--- src/rtl/sigma0_inverter.sv ---
// Iterative SHA-256 Sigma0 engine: one Sigma0 step per RUN cycle, 1 step forward or 31 steps inverse.
// Sigma0^32 is the identity, so 31 forward steps undo a single forward step exactly.

module rotr #(
   parameter int W = 32,
   parameter int K = 1
) (
   input  logic [W-1:0] x,
   output logic [W-1:0] y
);
   assign y = (x >> K) | (x << (W - K));
endmodule

module sigma0_inverter (
   input  logic        clk,
   input  logic        reset,
   input  logic        in_valid,
   output logic        in_ready,
   input  logic [31:0] in_data,
   input  logic        in_mode,
   output logic        out_valid,
   input  logic        out_ready,
   output logic [31:0] out_data,
   output logic        busy
);
   typedef enum logic [1:0] {IDLE, RUN, DONE} state_t;

   state_t      state_reg;
   logic [31:0] acc_reg;
   logic [4:0]  cnt_reg;
   logic        mode_reg;
   logic        in_ready_reg;
   logic        out_valid_reg;
   logic        busy_reg;

   logic [31:0] rot_out [3];
   logic [31:0] sigma_next;

   genvar gi;
   generate
      for (gi = 0; gi < 3; gi++) begin : g_rot
         rotr #(
            .W (32),
            .K ((gi == 0) ? 2 : ((gi == 1) ? 13 : 22))
         ) u_rotr (
            .x (acc_reg),
            .y (rot_out[gi])
         );
      end
   endgenerate

   assign sigma_next = rot_out[0] ^ rot_out[1] ^ rot_out[2];

   always_ff @(posedge clk) begin
      if (reset) begin
         state_reg     <= IDLE;
         acc_reg       <= 32'h0000_0000;
         cnt_reg       <= 5'd0;
         mode_reg      <= 1'b0;
         in_ready_reg  <= 1'b1;
         out_valid_reg <= 1'b0;
         busy_reg      <= 1'b0;
      end else begin
         case (state_reg)
            IDLE: begin
               if (in_valid) begin
                  acc_reg      <= in_data;
                  cnt_reg      <= in_mode ? 5'd30 : 5'd0;
                  mode_reg     <= in_mode;
                  state_reg    <= RUN;
                  in_ready_reg <= 1'b0;
                  busy_reg     <= 1'b1;
               end
            end
            RUN: begin
               acc_reg <= sigma_next;
               // A forward request is always a single step, whatever the count holds.
               if (cnt_reg == 5'd0 || !mode_reg) begin
                  state_reg     <= DONE;
                  busy_reg      <= 1'b0;
                  out_valid_reg <= 1'b1;
               end else begin
                  cnt_reg <= cnt_reg - 5'd1;
               end
            end
            DONE: begin
               if (out_ready) begin
                  state_reg     <= IDLE;
                  out_valid_reg <= 1'b0;
                  in_ready_reg  <= 1'b1;
               end
            end
            default: begin
               state_reg     <= IDLE;
               in_ready_reg  <= 1'b1;
               out_valid_reg <= 1'b0;
               busy_reg      <= 1'b0;
            end
         endcase
      end
   end

   assign in_ready  = in_ready_reg;
   assign out_valid = out_valid_reg;
   assign busy      = busy_reg;
   assign out_data  = acc_reg;
endmodule

--- config.mk ---
export PLATFORM = ihp-sg13g2
export DESIGN_NAME = sigma0_inverter
export DESIGN_NICKNAME = d
export VERILOG_FILES = /design/src/rtl/sigma0_inverter.sv
export SDC_FILE = /design/constraint.sdc
export NUM_CORES = 1
export LEC_CHECK = 0
export BUFFER_PORTS_ARGS = -buffer_cell sg13g2_buf_4
export CORE_MARGIN = 25
export CORE_UTILIZATION = 45
export DETAILED_ROUTE_END_ITERATION = 10
export HOLD_SLACK_MARGIN = 0.02
export PLACE_DENSITY = 0.69
export SYNTH_ARGS = -nofsm -noshare
export SYNTH_HDL_FRONTEND = slang
export SYNTH_SLANG_ARGS = --single-unit
export TNS_END_PERCENT = 50
--- constraint.sdc ---
create_clock -name clk -period 1.19 [get_ports clk]
set_input_delay 0.2975 -clock clk [delete_from_list [all_inputs] [get_ports clk]]
set_output_delay 0.2975 -clock clk [all_outputs]
set_load 0.02 [all_outputs]
==> results.sh <==
export IMPL_status="finished clean"
export IMPL_r2r_start="state_reg[0]$_SDFFE_PP0P_"
export IMPL_switching_power_mw=0.877
export IMPL_gr_usage_all_layers=0.0679
export IMPL_utilization=0.618
export IMPL_place_inst=444
export IMPL_slew_viol_final=0
export IMPL_place_gp_congestion=0.543
export IMPL_viasPerCell=5.59
export IMPL_p_int_mw=2.82
export IMPL_final_fill_count=569
export IMPL_grt_pass1_wl_mm=17.9
export IMPL_pwr_share_comb=0.220
export IMPL_synth_xor_xnor_area_share=0.192
export IMPL_boundaryPins=72
export IMPL_worstPathRequired_ns=1.30
export IMPL_synthSimpleGateAreaFrac=0.100
export IMPL_die_area_um2=23600
export IMPL_endpoint_kind="flip-flop"
export IMPL_drv_fanout=0
export IMPL_stdcell_count=458
export IMPL_max_freq_mhz=913
export IMPL_cts_hold_buffers=0
export IMPL_drt_pass1_iter_count=4
export IMPL_post_cts_setup_buffers=0
export IMPL_post_drt_wl_per_cell_um=25.2
export IMPL_crit_chain="buf_2, nand2_1, a21oi_2, o21ai_1, buf_1, o21ai_1, a21oi_1"
export IMPL_synth_cell_area_um2=4840
export IMPL_critPathMaxStageDelay_ns=0.27
export IMPL_tap_cells=0
export IMPL_seqPwrFrac=0.609
export IMPL_port_buffers=71
export IMPL_finalCriticalPeriod_ns=1.10
export IMPL_yosys_most_used_dff="dfrbpq_1"
export IMPL_die_h_um=154
export IMPL_core_area_um2=10500
export IMPL_avgSynthCellArea_um2=15.3
export IMPL_maxCapViolations=0
export IMPL_synthTopCellsByArea="dfrbpq_1 (44%), a21oi_1 (14%), xnor2_1 (9.6%)"
export IMPL_synth_top_cell_area_share=0.435
export IMPL_ant_nets=0
export IMPL_holdWs_ns=0.204
export IMPL_fin_setup_tns_ns=0
export IMPL_period_share=0.920
export IMPL_die_width_um=154
export IMPL_max_vdd_ir_drop_mv=7.77
export IMPL_first_iter_violations=194
export IMPL_fin_ws_ns=0.0946
export IMPL_slowest_stage="dfrbpq_1"
export IMPL_largest_register_ff_count=32
export IMPL_fin_area_um2=6510
export IMPL_hpwl_mm=9.30
export IMPL_cp_arrival_ns=1.21
export IMPL_grt_max_degree=9
export IMPL_multi_input_area_um2=2530
export IMPL_crit_path_start_kind="flip-flop"
export IMPL_rsz0062_at_grt="false"
export IMPL_yosys_warnings=1
export IMPL_clk_latency_ns=0.23
export IMPL_crit_path_start="state_reg[0]$_SDFFE_PP0P_"
export IMPL_vias=2558
export IMPL_sw_frac_of_total=0.237
export IMPL_synth_compound_area_frac=0.226
export IMPL_grt_antenna_before_repair=0
export IMPL_ys_ff_latch=43
export IMPL_ys_types=26
export IMPL_hold_path_class="in2reg"
export IMPL_htreeDepth=3
export IMPL_clock_path_buffers=2
export IMPL_synthCells=316
export IMPL_rr_endpoint="cnt_reg[2]$_SDFFE_PP0P_"
export IMPL_path_max_fanout=7
export IMPL_synth_most_common_cell="a21oi_1"
export IMPL_synth_common_cells="a21oi_1 (74), dfrbpq_1 (43), o21ai_1 (41)"
export IMPL_muxShareOfSynthArea=0.00375
export IMPL_total_power_mw=3.70
export IMPL_routed_wl_mm=11.5
export IMPL_criticalPathCategory="reg2reg"
export IMPL_rows=27
export IMPL_pre_cts_ws_ns=0.0477
export IMPL_worstMarginPinSlew_ns=0.203
export IMPL_final_net_count=492
export IMPL_finalHoldViolCount=0
export IMPL_path_common_cell="o21ai_1"
export IMPL_synth_comb_area_leader="compound AO/OA/AOI/OAI gates"
export IMPL_ff_latch_area_um2=2110
export IMPL_start_util=0.460
export IMPL_grt_overflow_total=0
export IMPL_reg2regPathDepth=7
export IMPL_drive_above_1_share=0.212
export IMPL_rrSetupSlack_ns=0.09
export IMPL_cts_buffers_inserted=9
export IMPL_clkSinkCount=43
export IMPL_grt_pass1_vias=2658
export IMPL_worstSetupEndpoint="cnt_reg[2]$_SDFFE_PP0P_"
export IMPL_finalSetupViolCount=0
export IMPL_place_area_um2=6340
export IMPL_cellLeakagePower_nw=290
export IMPL_diodes=0
export IMPL_cts_tree="built"
export IMPL_ys_seq_area_frac=0.435
export IMPL_power_frac_clock=0.171
export IMPL_syn_to_final_growth_pct=34.4
export IMPL_power_density_nw_per_um2=568
export IMPL_post_cts_resize_count=0
export IMPL_slew_headroom=0.919
export IMPL_drcViolationCount=0
export IMPL_root_buffer="buf_4"
export IMPL_path_clk_slew_ns=0.05
export IMPL_finClkSkew_ns=0.00749
export IMPL_yosys_area_top_type="dfrbpq_1"
[critical path: cells and delay by family, from the launching register on]
kind | cells | cell delay (ns)
flops | 1 | 0.27
simple gates | 1 | 0.08
buf+inv | 2 | 0.28
compound gates | 4 | 0.33
[worst min path at each step]
stage / to / cells after the start / start / slack [ns]
after global placement: out_valid$_SDFFE_PP0P_ / 2 / out_valid$_SDFFE_PP0P_ / 0.30
final: mode_reg$_SDFFE_PP0P_ / 2 / reset / 0.20
after floorplan: cnt_reg[3]$_SDFFE_PP0P_ / 2 / cnt_reg[3]$_SDFFE_PP0P_ / 0.29
after detailed placement: out_valid$_SDFFE_PP0P_ / 2 / out_valid$_SDFFE_PP0P_ / 0.30
after CTS: mode_reg$_SDFFE_PP0P_ / 2 / reset / 0.20
after global routing: busy$_SDFFE_PP0P_ / 2 / reset / 0.18
[metal layers]
metal	track usage	routed length (um)	vias up
Metal3	0.109	5330	37
Metal1	-	-	1341
Metal4	0	189	0
Metal2	0.169	6030	1180
Metal5	0	0	-
[kinds of logic (layout without fill, tap and decap cells)]
family | count (synthesis) | in the layout
XOR/XNOR | 64 | 64
AO/OA/AOI/OAI | 119 | 119
other | 1 | 43
multiplexers | 1 | 1
AND/OR/NAND/NOR | 61 | 61
flip-flops | 43 | 43
buffers and inverters | 27 | 127
[power groups by stage]
stage / combinational, mW / clock (mW) / sequential [mW]
after floorplan: 0.439 / 0 / 2.29
after global placement: 0.798 / 0 / 2.28
final: 0.814 / 0.632 / 2.25
after CTS: 0.814 / 0.644 / 2.26
after global routing: 0.890 / 0.706 / 2.27
after detailed placement: 0.808 / 0 / 2.28
[layout by cell type, fill, tap and decap left out, types with 2 or more instances in the layout]
cell type  netlist  final
buf_8            0      3
nor3_1           2      2
buf_2            8      8
buf_4            0     81
a22oi_1          2      2
nand2b_1         3      2
a21oi_1         74     74
o21ai_1         41     41
buf_1           13     24
nor2_1          11     11
dfrbpq_1        43     43
inv_1            5      9
tiehi            1     43
xor2_1          32     32
nand2_1         37     37
inv_2            1      2
xnor2_1         32     32
[final cells by class]
| type | instances | share of cell area |
|---|---|---|
| flip-flops and latches | 43 | 0.324 |
| multi-input cells | 245 | 0.389 |
| tie cells | 43 | 0.0480 |
| inverters | 6 | 0.00558 |
| clock buffers | 9 | 0.0201 |
| repair buffers | 107 | 0.209 |
| clock inverters | 5 | 0.00418 |
Note: power is estimated with default switching activity, not from simulation.
